File: src/rtl/piradip_axi4mmlite_arbiter.sv
// -----------------------------------------------------------------------------
// piradip_axi4mmlite_arbiter
//   Round-robin arbiter that funnels NUM_REQ simple request ports onto a single
//   AXI4-Lite manager. Exactly one AXI transaction is in flight at a time.
//
// Ports
//   aclk, aresetn        clock, asynchronous active-low reset
//   req_valid/req_write  per-requester request present / 1=write 0=read
//   req_addr/wdata/wstrb packed per-requester payload, requester i at [i*W +: W]
//   req_ready            combinational one-cycle accept pulse (IDLE only)
//   rsp_valid            registered one-cycle completion pulse to the owner
//   rsp_rdata/rsp_resp   shared completion payload (rdata is 0 for writes)
//   busy                 a transaction is in flight
//   m_aw*/m_w*/m_b*/m_ar*/m_r*  AXI4-Lite manager interface, outputs registered
// -----------------------------------------------------------------------------
module piradip_axi4mmlite_arbiter #(
   parameter int  NUM_REQ    = 2,
   parameter int  ADDR_WIDTH = 8,
   parameter int  DATA_WIDTH = 32,
   localparam int STRB_WIDTH = DATA_WIDTH / 8
) (
   input  logic                            aclk,
   input  logic                            aresetn,
   // requester side
   input  logic [NUM_REQ-1:0]              req_valid,
   input  logic [NUM_REQ-1:0]              req_write,
   input  logic [NUM_REQ*ADDR_WIDTH-1:0]   req_addr,
   input  logic [NUM_REQ*DATA_WIDTH-1:0]   req_wdata,
   input  logic [NUM_REQ*STRB_WIDTH-1:0]   req_wstrb,
   output logic [NUM_REQ-1:0]              req_ready,
   output logic [NUM_REQ-1:0]              rsp_valid,
   output logic [DATA_WIDTH-1:0]           rsp_rdata,
   output logic [1:0]                      rsp_resp,
   output logic                            busy,
   // AXI4-Lite manager
   output logic [ADDR_WIDTH-1:0]           m_awaddr,
   output logic [2:0]                      m_awprot,
   output logic                            m_awvalid,
   input  logic                            m_awready,
   output logic [DATA_WIDTH-1:0]           m_wdata,
   output logic [STRB_WIDTH-1:0]           m_wstrb,
   output logic                            m_wvalid,
   input  logic                            m_wready,
   input  logic [1:0]                      m_bresp,
   input  logic                            m_bvalid,
   output logic                            m_bready,
   output logic [ADDR_WIDTH-1:0]           m_araddr,
   output logic [2:0]                      m_arprot,
   output logic                            m_arvalid,
   input  logic                            m_arready,
   input  logic [DATA_WIDTH-1:0]           m_rdata,
   input  logic [1:0]                      m_rresp,
   input  logic                            m_rvalid,
   output logic                            m_rready
);
   localparam int IDXW = $clog2(NUM_REQ);

   typedef enum logic [2:0] {IDLE, WADDR, WRESP, RADDR, RRESP} state_t;

   // request captured at accept; drives the AXI address/data outputs directly
   typedef struct packed {
      logic [IDXW-1:0]       owner;
      logic [ADDR_WIDTH-1:0] addr;
      logic [DATA_WIDTH-1:0] wdata;
      logic [STRB_WIDTH-1:0] wstrb;
   } lat_t;

   state_t          state, state_nxt;
   lat_t            lat;
   logic [IDXW-1:0] rr_ptr;
   logic [IDXW-1:0] grant, scan_idx;
   logic            grant_vld;
   logic            aw_pend, w_pend;

   assign busy     = (state != IDLE);
   assign m_awprot = 3'b000;
   assign m_arprot = 3'b000;
   assign m_awaddr = lat.addr;
   assign m_araddr = lat.addr;
   assign m_wdata  = lat.wdata;
   assign m_wstrb  = lat.wstrb;

   // scan starts one past the last winner so every requester gets a turn
   always_comb begin
      grant     = '0;
      grant_vld = 1'b0;
      scan_idx  = '0;
      for (int k = 1; k <= NUM_REQ; k++) begin
         scan_idx = IDXW'((int'(rr_ptr) + k) % NUM_REQ);
         if (!grant_vld && req_valid[scan_idx]) begin
            grant     = scan_idx;
            grant_vld = 1'b1;
         end
      end
   end

   always_comb begin
      req_ready = '0;
      if (state == IDLE && grant_vld) req_ready[grant] = 1'b1;
   end

   // AW and W still outstanding after this cycle's edge
   assign aw_pend = m_awvalid & ~m_awready;
   assign w_pend  = m_wvalid  & ~m_wready;

   always_ff @(posedge aclk or negedge aresetn) begin
      if (!aresetn) state <= IDLE;
      else          state <= state_nxt;
   end

   always_comb begin
      state_nxt = state;
      case (state)
         IDLE:    if (grant_vld) state_nxt = req_write[grant] ? WADDR : RADDR;
         WADDR:   if (!aw_pend && !w_pend) state_nxt = WRESP;
         WRESP:   if (m_bvalid) state_nxt = IDLE;
         RADDR:   if (m_arready) state_nxt = RRESP;
         RRESP:   if (m_rvalid) state_nxt = IDLE;
         default: state_nxt = IDLE;
      endcase
   end

   always_ff @(posedge aclk or negedge aresetn) begin
      if (!aresetn) begin
         rr_ptr    <= IDXW'(NUM_REQ - 1);
         lat       <= '0;
         m_awvalid <= 1'b0;
         m_wvalid  <= 1'b0;
         m_bready  <= 1'b0;
         m_arvalid <= 1'b0;
         m_rready  <= 1'b0;
         rsp_valid <= '0;
         rsp_rdata <= '0;
         rsp_resp  <= 2'b00;
      end else begin
         rsp_valid <= '0;
         case (state)
            IDLE: begin
               if (grant_vld) begin
                  rr_ptr    <= grant;
                  lat.owner <= grant;
                  lat.addr  <= req_addr[int'(grant)*ADDR_WIDTH +: ADDR_WIDTH];
                  lat.wdata <= req_wdata[int'(grant)*DATA_WIDTH +: DATA_WIDTH];
                  lat.wstrb <= req_wstrb[int'(grant)*STRB_WIDTH +: STRB_WIDTH];
                  m_awvalid <= req_write[grant];
                  m_wvalid  <= req_write[grant];
                  m_arvalid <= ~req_write[grant];
               end
            end
            WADDR: begin
               // AW and W retire independently, in either order
               if (m_awready) m_awvalid <= 1'b0;
               if (m_wready)  m_wvalid  <= 1'b0;
               if (!aw_pend && !w_pend) m_bready <= 1'b1;
            end
            WRESP: begin
               if (m_bvalid) begin
                  m_bready             <= 1'b0;
                  rsp_valid[lat.owner] <= 1'b1;
                  rsp_rdata            <= '0;
                  rsp_resp             <= m_bresp;
               end
            end
            RADDR: begin
               if (m_arready) begin
                  m_arvalid <= 1'b0;
                  m_rready  <= 1'b1;
               end
            end
            RRESP: begin
               if (m_rvalid) begin
                  m_rready             <= 1'b0;
                  rsp_valid[lat.owner] <= 1'b1;
                  rsp_rdata            <= m_rdata;
                  rsp_resp             <= m_rresp;
               end
            end
            default: ;
         endcase
      end
   end

endmodule

File: config.mk
export PLATFORM = ihp-sg13g2
export DESIGN_NAME = piradip_axi4mmlite_arbiter
export DESIGN_NICKNAME = d
export VERILOG_FILES = /design/src/rtl/piradip_axi4mmlite_arbiter.sv
export SDC_FILE = /design/constraint.sdc
export NUM_CORES = 1
export LEC_CHECK = 0
export BUFFER_PORTS_ARGS = -buffer_cell sg13g2_buf_2
export CAP_MARGIN = 30
export CORE_ASPECT_RATIO = 0.8
export CORE_MARGIN = 22
export CORE_UTILIZATION = 51
export DETAILED_ROUTE_END_ITERATION = 10
export PLACE_DENSITY = 0.87
export SYNTH_ARGS = -nofsm -noshare
export SYNTH_HDL_FRONTEND = slang
export SYNTH_SLANG_ARGS = --single-unit
File: constraint.sdc
create_clock -name aclk -period 2.49 [get_ports aclk]
set_clock_uncertainty 0.05 [all_clocks]
set_input_delay 0.1245 -clock aclk [delete_from_list [all_inputs] [get_ports aclk]]
set_output_delay 0.1245 -clock aclk [all_outputs]
set_load 0.01 [all_outputs]
=== Word-level counts from Yosys, hierarchy flattened ===
Cells that the tools add are included.

* Add/subtract/negate cells: 2
* Shift-type cells: 3
* Bitwise operators: 5
* Equal/unequal tests: 11
* Reduce and logical (&&, ||, !) cells: 23
* Multiplexer cells: 45
* Magnitude comparators: 6

{| class="wikitable"
|+ Operators by type and width
! kind !! number
|-
| 32-bit 2-to-1 mux || 2
|-
| 32-bit case mux with 2 select lines || 1
|-
| 64-bit by 7-bit variable part select with 32-bit output || 1
|-
| 1-bit 2-to-1 mux || 21
|-
| 3-bit AND reduction || 6
|-
| 16-bit by 5-bit variable part select with 8-bit output || 1
|-
| 3-bit 2-to-1 mux || 5
|-
| 3-bit case mux with 5 select lines || 1
|-
| 2-bit inequality test (second input constant) || 7
|-
| 2-bit 2-to-1 mux || 6
|-
| 1-bit case mux with 2 select lines || 5
|-
| 2-bit nonzero test || 5
|-
| 1-bit by 2-bit < comparator with 1-bit output (second input constant) || 4
|-
| 2-bit case mux with 2 select lines || 2
|-
| 8-bit by 4-bit variable part select with 4-bit output || 1
|-
| 3-bit by 2-bit equality test with 1-bit output (second input constant) || 2
|-
| 1-bit logical AND || 5
|-
| 5-bit AND reduction || 1
|-
| 3-bit by 1-bit equality test with 1-bit output (second input constant) || 1
|-
| 3-bit equality test (second input constant) || 1
|-
| 1-bit logical NOT || 3
|-
| 3-bit logical NOT || 1
|-
| 1-bit inverter || 3
|-
| 3-bit nonzero test || 1
|-
| other kinds (5) || 9
|}

* Input bits: 135
* Register bits: 90

=== Longest topological paths before layout ===
Gate-level depths: netlist of the first run.

* Word-level depth: 12
* Gate-level depth with buffers: 8

=== Least setup slack after synthesis of the first run ===
Ideal clock, no wire load.

* Path kind: register to register
* Start: register state[2]
* End: register rsp_resp[0]
* Cell stages (with the launch flop): 6
* Period minus slack after synthesis: 1.001 ns
* Path slack: 1.489 ns
* Library setup time: 0.122 ns
* Data arrival time: 0.829 ns
* Required time: 2.318 ns
* Cells stage by stage: dfrbpq_1 -> nor2b_1 -> and2_1 -> buf_2 -> mux2_1 -> mux2_1

* Cells in the longest elaborated chain, start to end: 3
* Elaborated cells on any way between the ends: 7
* Those cells by class: eq/ne (4); mux (1); reduce/logical (2)

{| class="wikitable"
|+ RTL lines
! element !! RTL line !! source
|-
| start, declared || 68 || <nowiki>state_t state, state_nxt;</nowiki>
|-
| start signal, assigned || 108 || <nowiki>else state <= state_nxt;</nowiki>
|-
| 3-bit equality test or 3-bit by 2-bit equality test with 1-bit output (tied branches) || 137 || <nowiki>case (state)</nowiki>
|-
| 2-bit inequality test (no line) or 2-bit nonzero test (tied branches) || n/a ||
|-
| 3-bit AND reduction (no line) || n/a ||
|-
| end signal, assigned || 161 || <nowiki>rsp_resp <= m_bresp;</nowiki>
|-
| end signal, assigned || 175 || <nowiki>rsp_resp <= m_rresp;</nowiki>
|-
| end, declared || 33 || <nowiki>output logic [1:0] rsp_resp,</nowiki>
|}

Several ways; a longest one is shown, not always the timed one.
A chain may end at the register's enable or synchronous reset.

=== Worst setup path after layout of the first run ===
* Start: register state[0]
* End: register lat (netlist bit m_wdata[5])

* Cells in the longest elaborated chain, start to end: 2

{| class="wikitable"
|+ RTL lines
! element !! RTL line !! source
|-
| 3-bit logical NOT || 137 ||
|-
| 2-bit AND reduction (no line) || n/a ||
|-
| end, declared || 69 || <nowiki>lat_t lat;</nowiki>
|}

Every way passes these cells.

==> reports/results.tsv, run 1 <==
metric	value	unit
run_status	finished, violations left	
violations	max-fanout violations	
ioPinCount	237	
ir_worst_vdd	5.20	mV
viasPerCell	5.86	
worst_setup_path_start_kind	register	
p_per_area	494	nW/µm²
synth.distinct_cells	24	
clk_latency	0.33	ns
start_util	51.7	%
diodes	0	
crit_type	register to register	
nWellTaps	0	
switchingPower	1.53	mW
synth_top_area_share	56.5	%
min_period_over_period	76.3	%
synth_xor_area_share	0	%
core_area	15100	µm²
required	2.65	ns
power.leakage	322	nW
synth_top_area_cell	dfrbpq_1	
muxShareOfSynthArea	1.40	%
fmax	526	MHz
path_max_fanout	8	
p_seq_share	48.9	%
setup_tns	0	ns
cap_violations	0	
nets	944	
end_kind	register	
synth.yosys.seq_area_share	56.5	%
finalWirelength	24700	µm
htreeDepth	4	
gr-usage-all-layers	11.8	%
placed_cells	665	
setup_violations	0	
dieWidth	182	µm
cts_buffers	17	
use_metal2	34.0	%
synth_area	7800	µm²
synth_most_common_cell	nand2_1	
drv_fanout	1	
post-cts-setup-buffers	0	
synth-simple-area-share	18.1	%
cts_root_buf	buf_4	
post-dp-hpwl	17000	µm
avgSynthCellArea	16.7	µm²
top_usage_layer	Metal2	
io_buffers	230	
firstDrtPassIters	4	
critPathArrivalTime	2.06	ns
cts_tree	done	
cts_buffer_depth	2	
finalNonFillerCells	813	
p_comb_share	36.5	%
synth_seq_cells	90	
clock_power_share	14.6	%
antenna_found_initial	0	
hp-class	primary input to register	
grt_start_max_net_pins	17	
slew_headroom	86.5	%
use_metal3	14.1	%
ys.flop_type	dfrbpq_1	
syn_inst	466	
overflow	0	
drive_gt1_share	30.9	%
synthTopCellsByArea	dfrbpq_1, nand2_1, a22oi_1	
wl_per_cell	30.3	µm
drt-initial-drc-count	370	
synth_compound_area_share	11.7	%
cts_hold_buf	125	
hold_violations	0	
grt_pass1_wl	36400	µm
drc	0	
fin_crit	1.90	ns
ctsResizeCount	0	
metal4_usage	1.82	%
rsz0062_at_grt	no	
p_sw_share	26.0	%
area_growth	52.0	%
synth_comb_area_leader	simple AND/OR/NAND/NOR gates	
num_vias	4762	
clkSinkCount	90	
row_count	29	
die_area	28200	µm²
die_height	155	µm
grt_pass1_vias	4614	
postRouteAntennaNets	0	
gp_congestion	0.607	
yosys_warnings	1	
tightestPinTransition	0.337	ns
final_max_slew_viol_count	0	
clkTransAtPathRegs	0.03	ns
p_int	4.34	mW
synthTopCellsByCount	nand2_1, dfrbpq_1, buf_1	
==> metal layers <==
| metal | vias to the layer above | wire [µm] |
|---|---|---|
| Metal5 | - | 0 |
| Metal4 | 0 | 2140 |
| Metal3 | 257 | 8320 |
| Metal2 | 2264 | 14200 |
| Metal1 | 2241 | - |
==> stage by stage <==
| step | instance area (µm²) | hold WS, ns | total power, mW | util (%) | setup WS [ns] |
|---|---|---|---|---|---|
| 2_1_floorplan | 7840 | 0.156 | 3.87 | - | 1.49 |
| 3_3_place_gp | 9390 | 0.216 | 4.26 | 62.2 | 1.01 |
| 3_5_place_dp | 9390 | 0.215 | 4.33 | 62.2 | 0.894 |
| 4_1_cts | 11900 | 0.00643 | 5.76 | 78.5 | 0.681 |
| 5_1_grt | 11900 | 0.00107 | 6.13 | 78.5 | 0.482 |
| 6_report | 11900 | 0.0206 | 5.86 | 78.5 | 0.590 |
==> state kept, by name (all words and copies together), names as in the netlist <==
signal and cells:
rsp_resp 2, m_wdata 32, m_wvalid 1, m_rready 1, m_arvalid 1, state 3, rsp_valid 2, lat 1
m_awvalid 1, m_wstrb 4, rr_ptr 1, m_araddr 8, rsp_rdata 32, m_bready 1
==> cell type report <==
class / instances / area, µm²
Clock buffer: 17 / 392
Clock inverter: 6 / 32.7
Fill cell: 572 / 3240
Inverter: 7 / 39.9
Multi-Input combinational cell: 281 / 2440
Sequential cell: 90 / 4410
Tie cell: 6 / 43.5
Timing Repair Buffer: 406 / 4500
==> cell usage in the layout, fill, tap and decap left out <==
cell type      synthesis  layout
buf_2                  9     231
nand2_1              154     154
dlygate4sd3_1          0     125
dfrbpq_1              90      90
buf_1                 60      50
a22oi_1               45      45
o21ai_1               40      40
buf_8                 14      16
inv_1                  6      12
nor2_1                 8       8
nand3b_1               6       6
mux2_1                 6       6
tielo                  1       6
nand2b_1               4       4
a21o_1                 3       3
or2_1                  3       3
a21oi_1                3       3
nor3_2                 2       2
nor2b_1                2       2
nand3_1                2       2
inv_2                  1       1
and3_1                 1       1
and2_1                 1       1
nor3_1                 1       1
buf_4                  4       1
==> logic make-up after synthesis <==
logic type	Yosys count
buffers and inverters	94
AO/OA/AOI/OAI	91
AND/OR/NAND/NOR	184
multiplexers	6
other	1
flip-flops	90
==> critical path, cell delays in order, from the launching register on <==
cell and delay [ns]:
dfrbpq_1 0.25, nor3_2 0.14, o21ai_1 0.22, buf_1 0.19
buf_1 0.15, buf_1 0.18, a22oi_1 0.15, nand2_1 0.08
dlygate4sd3_1 0.38
==> power groups by stage <==
stage               registers [mW]  clock network [mW]  logic (mW)
finish                        2.87               0.854        2.14
global route                  2.90               0.923        2.31
CTS                           2.85               0.857        2.06
detailed placement            2.87                   0        1.46
global placement              2.85                   0        1.41
floorplan                     2.83                   0        1.04
==> worst paths after layout <==
kind | startpoint | end | slack, ns | cells after the start
max | state[0]$_DFFE_PN0P_ | m_wdata[5]$_DFFE_PN0P_ | 0.59 | 8
min | m_bvalid | m_bready$_DFFE_PN0P_ | 0.02 | 4
max reg2reg | state[0]$_DFFE_PN0P_ | m_wdata[5]$_DFFE_PN0P_ | 0.59 | 8
min reg2reg | lat[44]$_DFFE_PN0P_ | rsp_valid[0]$_DFF_PN0_ | 0.23 | 1
max in group asynchronous | aresetn | rsp_rdata[11]$_DFFE_PN0P_ | 1.28 | 5
min in group asynchronous | aresetn | m_wdata[14]$_DFFE_PN0P_ | 0.31 | 2
Power figures use the tool's default switching activity.
==> run 2, diff against run 1 <==
--- a/config.mk
+++ b/config.mk
@@ -9,9 +9,9 @@
 export CAP_MARGIN = 30
 export CORE_ASPECT_RATIO = 0.8
 export CORE_MARGIN = 22
-export CORE_UTILIZATION = 51
+export CORE_UTILIZATION = 43
 export DETAILED_ROUTE_END_ITERATION = 10
-export PLACE_DENSITY = 0.87
+export PLACE_DENSITY = 0.78
 export SYNTH_ARGS = -nofsm -noshare
 export SYNTH_HDL_FRONTEND = slang
 export SYNTH_SLANG_ARGS = --single-unit
==> constraint.sdc (replaced) <==
create_clock -name aclk -period 1.6 [get_ports aclk]
set_clock_uncertainty 0.05 [all_clocks]
set_input_delay 0.08 -clock aclk [delete_from_list [all_inputs] [get_ports aclk]]
set_output_delay 0.08 -clock aclk [all_outputs]
set_load 0.01 [all_outputs]
==> reports/results.tsv, run 2 (same netlist as run 1, synthesis figures left out) <==
metric	value	unit
worstReg2RegStart	state[0]$_DFFE_PN0P_	
path_max_fanout	8	
min_period_over_period	99.1	%
setup_ws	0.0138	ns
cap_violations	0	
power.total	9.68	mW
tightestPinTransition	0.239	ns
crit_type	register to register	
hp-class	primary input to register	
cts_tree	done	
fin_crit	1.59	ns
drv_fanout	1	
crit_start	state[0]$_DFFE_PN0P_	
htreeDepth	4	
fmax	630	MHz
viasPerCell	5.64	
overflow	0	
clock_power_share	22.7	%
finalWirelength	24100	µm
p_per_area	784	nW/µm²
gp_congestion	0.593	
final_max_slew_viol_count	0	
rsz0062_at_grt	yes	
drc	0	
core_area	17600	µm²
grt_pass1_vias	4575	
switchingPower	2.40	mW
grt_pass1_wl	34900	µm
io_buffers	230	
critPathArrivalTime	1.71	ns
p_seq_share	46.0	%
area_growth	58.1	%
ioPinCount	237	
whs_endpoint	m_awvalid$_DFFE_PN0P_	
worstHoldStart	m_awready	
p_comb_share	31.3	%
layout_commonest_cell	buf_2	
drive_gt1_share	32.2	%
r2r-end	m_araddr[7]$_DFFE_PN0P_	
dieWidth	195	µm
worst_setup_path_start_kind	register	
wl_per_cell	29.2	µm
r2r_slack	0.01	ns
ir_worst_vdd	13.5	mV
setup_violations	0	
dp_slack	0.296	ns
reg2reg_depth	8	
clkSinkCount	90	
clk_latency	0.29	ns
cts_buffers	17	
hold_violations	0	
cts_buffer_depth	2	
p_sw_share	24.8	%
run_status	finished, violations left	
end_kind	register	
postRouteAntennaNets	0	
die_area	32000	µm²
firstDrtPassIters	6	
die_height	164	µm
antenna_found_initial	0	
row_count	31	
nWellTaps	0	
post-dp-hpwl	17200	µm
slew_headroom	90.5	%
start_util	44.3	%
required	1.73	ns
violations	max-fanout violations	
diodes	0	
nets	955	
p_int	7.28	mW
hold_path_depth	4	
drt-initial-drc-count	302	
power.leakage	453	nW
layout_common_cells	buf_2, nand2_1, dlygate4sd3_1	
grt_start_max_net_pins	17	
gr-usage-all-layers	9.78	%
clkTransAtPathRegs	0.03	ns
cts_root_buf	buf_8	
num_vias	4650	
## run 2: cell types whose count changed in the layout (fill, tap and decap cells not counted), sizes merged
cell	delta
buf	+12
dlygate4sd3	-1
## run 2: worst max path at each step
| stage | endpoint | slack, ns | depth (start not counted) |
|---|---|---|---|
| 4_1_cts | m_wdata[24]$_DFFE_PN0P_ | 0.01 | 8 |
| 3_5_place_dp | rsp_rdata[13]$_DFFE_PN0P_ | 0.30 | 7 |
| 5_1_grt | m_wdata[24]$_DFFE_PN0P_ | -0.06 | 8 |
| 2_1_floorplan | rsp_resp[0]$_DFFE_PN0P_ | 0.60 | 5 |
| 3_3_place_gp | rsp_rdata[15]$_DFFE_PN0P_ | 0.34 | 7 |
| 6_report | m_araddr[7]$_DFFE_PN0P_ | 0.01 | 8 |
## run 2: power by group through the flow
stage                     logic [mW]  clock network [mW]  registers, mW
after global routing            3.29                2.30           4.50
final                           3.03                2.19           4.45
after detailed placement        2.29                   0           4.46
after CTS                       2.92                2.23           4.44
after floorplan                 1.62                   0           4.40
after global placement          2.23                   0           4.44
## run 2: routing by layer
metal / GRT usage, % / vias up / routed length (µm) / share of wire [%]
Metal1: - / 2267 / - / -
Metal2: 28.6 / 2182 / 14100 / 59
Metal3: 12.6 / 201 / 8600 / 36
Metal4: 0.230 / 0 / 1350 / 5.6
Metal5: 0 / - / 0 / 0
## run 2: critical path: stages, from the launching register on
cell,delay (ns)
dfrbpq_1,0.24
nor3_2,0.15
inv_2,0.07
nor3_2,0.18
buf_4,0.17
buf_2,0.12
nand2_1,0.09
nand2_1,0.04
dlygate4sd3_1,0.36
## run 2: repair_timing
action / 4_1_cts / 5_1_grt
hold endpoints to repair: 79 / 1
hold buffers: 123 / 1
setup endpoints to repair: 0 / 18
setup buffers: 0 / 6
gates resized for setup: 0 / 9
## run 2: layout make-up
class                           instances  area [µm²]
Inverter                                7        39.9
Fill cell                             781        5260
Clock inverter                          6        32.7
Clock buffer                           17         749
Tie cell                                6        43.5
Multi-Input combinational cell        281        2440
Sequential cell                        90        4410
Timing Repair Buffer                  417        4620
## run 2: through the flow
stage	hold slack, ns	util, %	TNS [ns]	area, µm²	std cells
2_1_floorplan	0.111	-	0	7840	471
6_report	0.0181	70.1	0	12300	824
3_3_place_gp	0.190	53.8	0	9470	671
3_5_place_dp	0.190	53.8	0	9470	671
4_1_cts	0.000275	69.6	0	12300	817
5_1_grt	0.00210	70.1	-0.346	12300	824
==> run 3, diff against run 2 <==
--- a/config.mk
+++ b/config.mk
@@ -8,7 +8,7 @@
 export BUFFER_PORTS_ARGS = -buffer_cell sg13g2_buf_2
 export CAP_MARGIN = 30
 export CORE_ASPECT_RATIO = 0.8
-export CORE_MARGIN = 22
+export CORE_MARGIN = 30
 export CORE_UTILIZATION = 43
 export DETAILED_ROUTE_END_ITERATION = 10
 export PLACE_DENSITY = 0.78
==> reports/results.tsv, run 3 (same netlist as run 1, synthesis figures left out) <==
metric	value	unit
ioPinCount	237	
r2r_slack	0.07	ns
wl_per_cell	32.3	µm
cts_buffers	17	
end_kind	register	
viasPerCell	5.77	
ir_worst_vdd	15.4	mV
path_max_fanout	8	
grt_pass1_vias	4637	
gp_congestion	0.574	
drive_gt1_share	32.4	%
die_height	180	µm
layout_common_cells	buf_2, nand2_1, dlygate4sd3_1	
tightestPinTransition	0.246	ns
postRouteAntennaNets	0	
cpPeakStageDelay	0.39	ns
htreeDepth	4	
setup_violations	0	
setup_ws	0.0705	ns
clkSinkCount	90	
antenna_found_initial	0	
min_period_over_period	95.6	%
crit_end	m_araddr[7]$_DFFE_PN0P_	
power.leakage	456	nW
clkTransAtPathRegs	0.03	ns
power.total	9.60	mW
r2r-end	m_araddr[7]$_DFFE_PN0P_	
reg2reg_depth	7	
cts_root_buf	buf_8	
finalWirelength	26800	µm
area_growth	58.9	%
stdcell_area	12400	µm²
nets	959	
cts_buffer_depth	2	
slowest_stage	dlygate4sd3_1	
dp_slack	0.285	ns
slew_headroom	90.2	%
grt_pass1_wl	37900	µm
dieWidth	211	µm
cap_violations	0	
worst_setup_path_start_kind	register	
drv_fanout	1	
hp-class	primary input to register	
gr-usage-all-layers	8.97	%
clk_latency	0.29	ns
crit_buf_inv	3	
crit_type	register to register	
num_vias	4775	
fin_util	70.4	%
post-dp-hpwl	19500	µm
core_area	17600	µm²
placed_cells	673	
p_per_area	774	nW/µm²
diodes	0	
fin_crit	1.53	ns
critical_path.cell_chain	nor3_2, o21ai_1, buf_4, buf_1, a22oi_1, nand2_1, dlygate4sd3_1	
die_area	38000	µm²
required	1.72	ns
cts_tree	done	
crit_cells	7	
worstReg2RegStart	state[0]$_DFFE_PN0P_	
n_fill_cell	754	
firstDrtPassIters	5	
row_count	31	
crit_start	state[0]$_DFFE_PN0P_	
start_util	44.3	%
drt-initial-drc-count	320	
violations	max-fanout violations	
layout_commonest_cell	buf_2	
grt_start_max_net_pins	17	
finalNonFillerCells	828	
io_buffers	230	
final_max_slew_viol_count	0	
overflow	0	
cp_top_family	buffers and inverters	
run_status	finished, violations left	
drc	0	
hold_violations	0	
nWellTaps	0	
dpl_cell_area	9510	µm²
critPathArrivalTime	1.65	ns
fmax	654	MHz
run 3: worst min path at each step:
stage | start | to | slack (ns) | cells after the start
finish | m_bvalid | m_bready$_DFFE_PN0P_ | 0.03 | 4
global route | m_bvalid | m_bready$_DFFE_PN0P_ | 0.02 | 4
CTS | m_bvalid | m_bready$_DFFE_PN0P_ | 0.003 | 4
detailed placement | req_addr[14] | m_araddr[6]$_DFFE_PN0P_ | 0.19 | 3
global placement | req_wdata[48] | m_wdata[16]$_DFFE_PN0P_ | 0.19 | 3
floorplan | m_rvalid | state[2]$_DFFE_PN0P_ | 0.11 | 1
run 3: final cells by class:
cell class                      count  area, µm²  area share (%)
Sequential cell                    90       4410            35.6
Inverter                            7       39.9           0.322
Tie cell                            6       43.5           0.351
Clock inverter                      6       32.7           0.263
Timing Repair Buffer              421       4680            37.7
Clock buffer                       17        749            6.04
Multi-Input combinational cell    281       2440            19.7
run 3: routing by layer:
layer / global-route usage, % / wire length [µm] / up-vias
Metal5: 0 / 0 / -
Metal2: 25.9 / 15600 / 2262
Metal1: - / - / 2272
Metal4: 0.509 / 1990 / 0
Metal3: 11.1 / 9170 / 241
run 3: worst reg2reg max path, delay by kind of cell (launching register included):
kind	cells	stage delay [ns]
compound gates	2	0.29
buf+inv	3	0.64
flops	1	0.22
simple gates	2	0.22
run 3: metrics by stage:
stage | hold slack [ns] | TNS [ns]
final | 0.0251 | 0
after global routing | 0.0164 | -0.0554
after detailed placement | 0.191 | 0
after global placement | 0.188 | 0
after floorplan | 0.111 | 0
after CTS | 0.00336 | 0
run 3: timing repair:
item	in CTS	in global routing
setup endpoints to repair	0	14
setup buffers	0	8
gates resized for setup	0	5
endpoints found under the hold margin	82	0
hold buffers	125	0
run 3: report_power, final:
part | internal (mW) | switching, mW | total [mW]
logic | 1.47 | 1.46 | 2.93
registers | 4.15 | 0.316 | 4.47
clock network | 1.51 | 0.698 | 2.20
total | 7.12 | 2.48 | 9.60
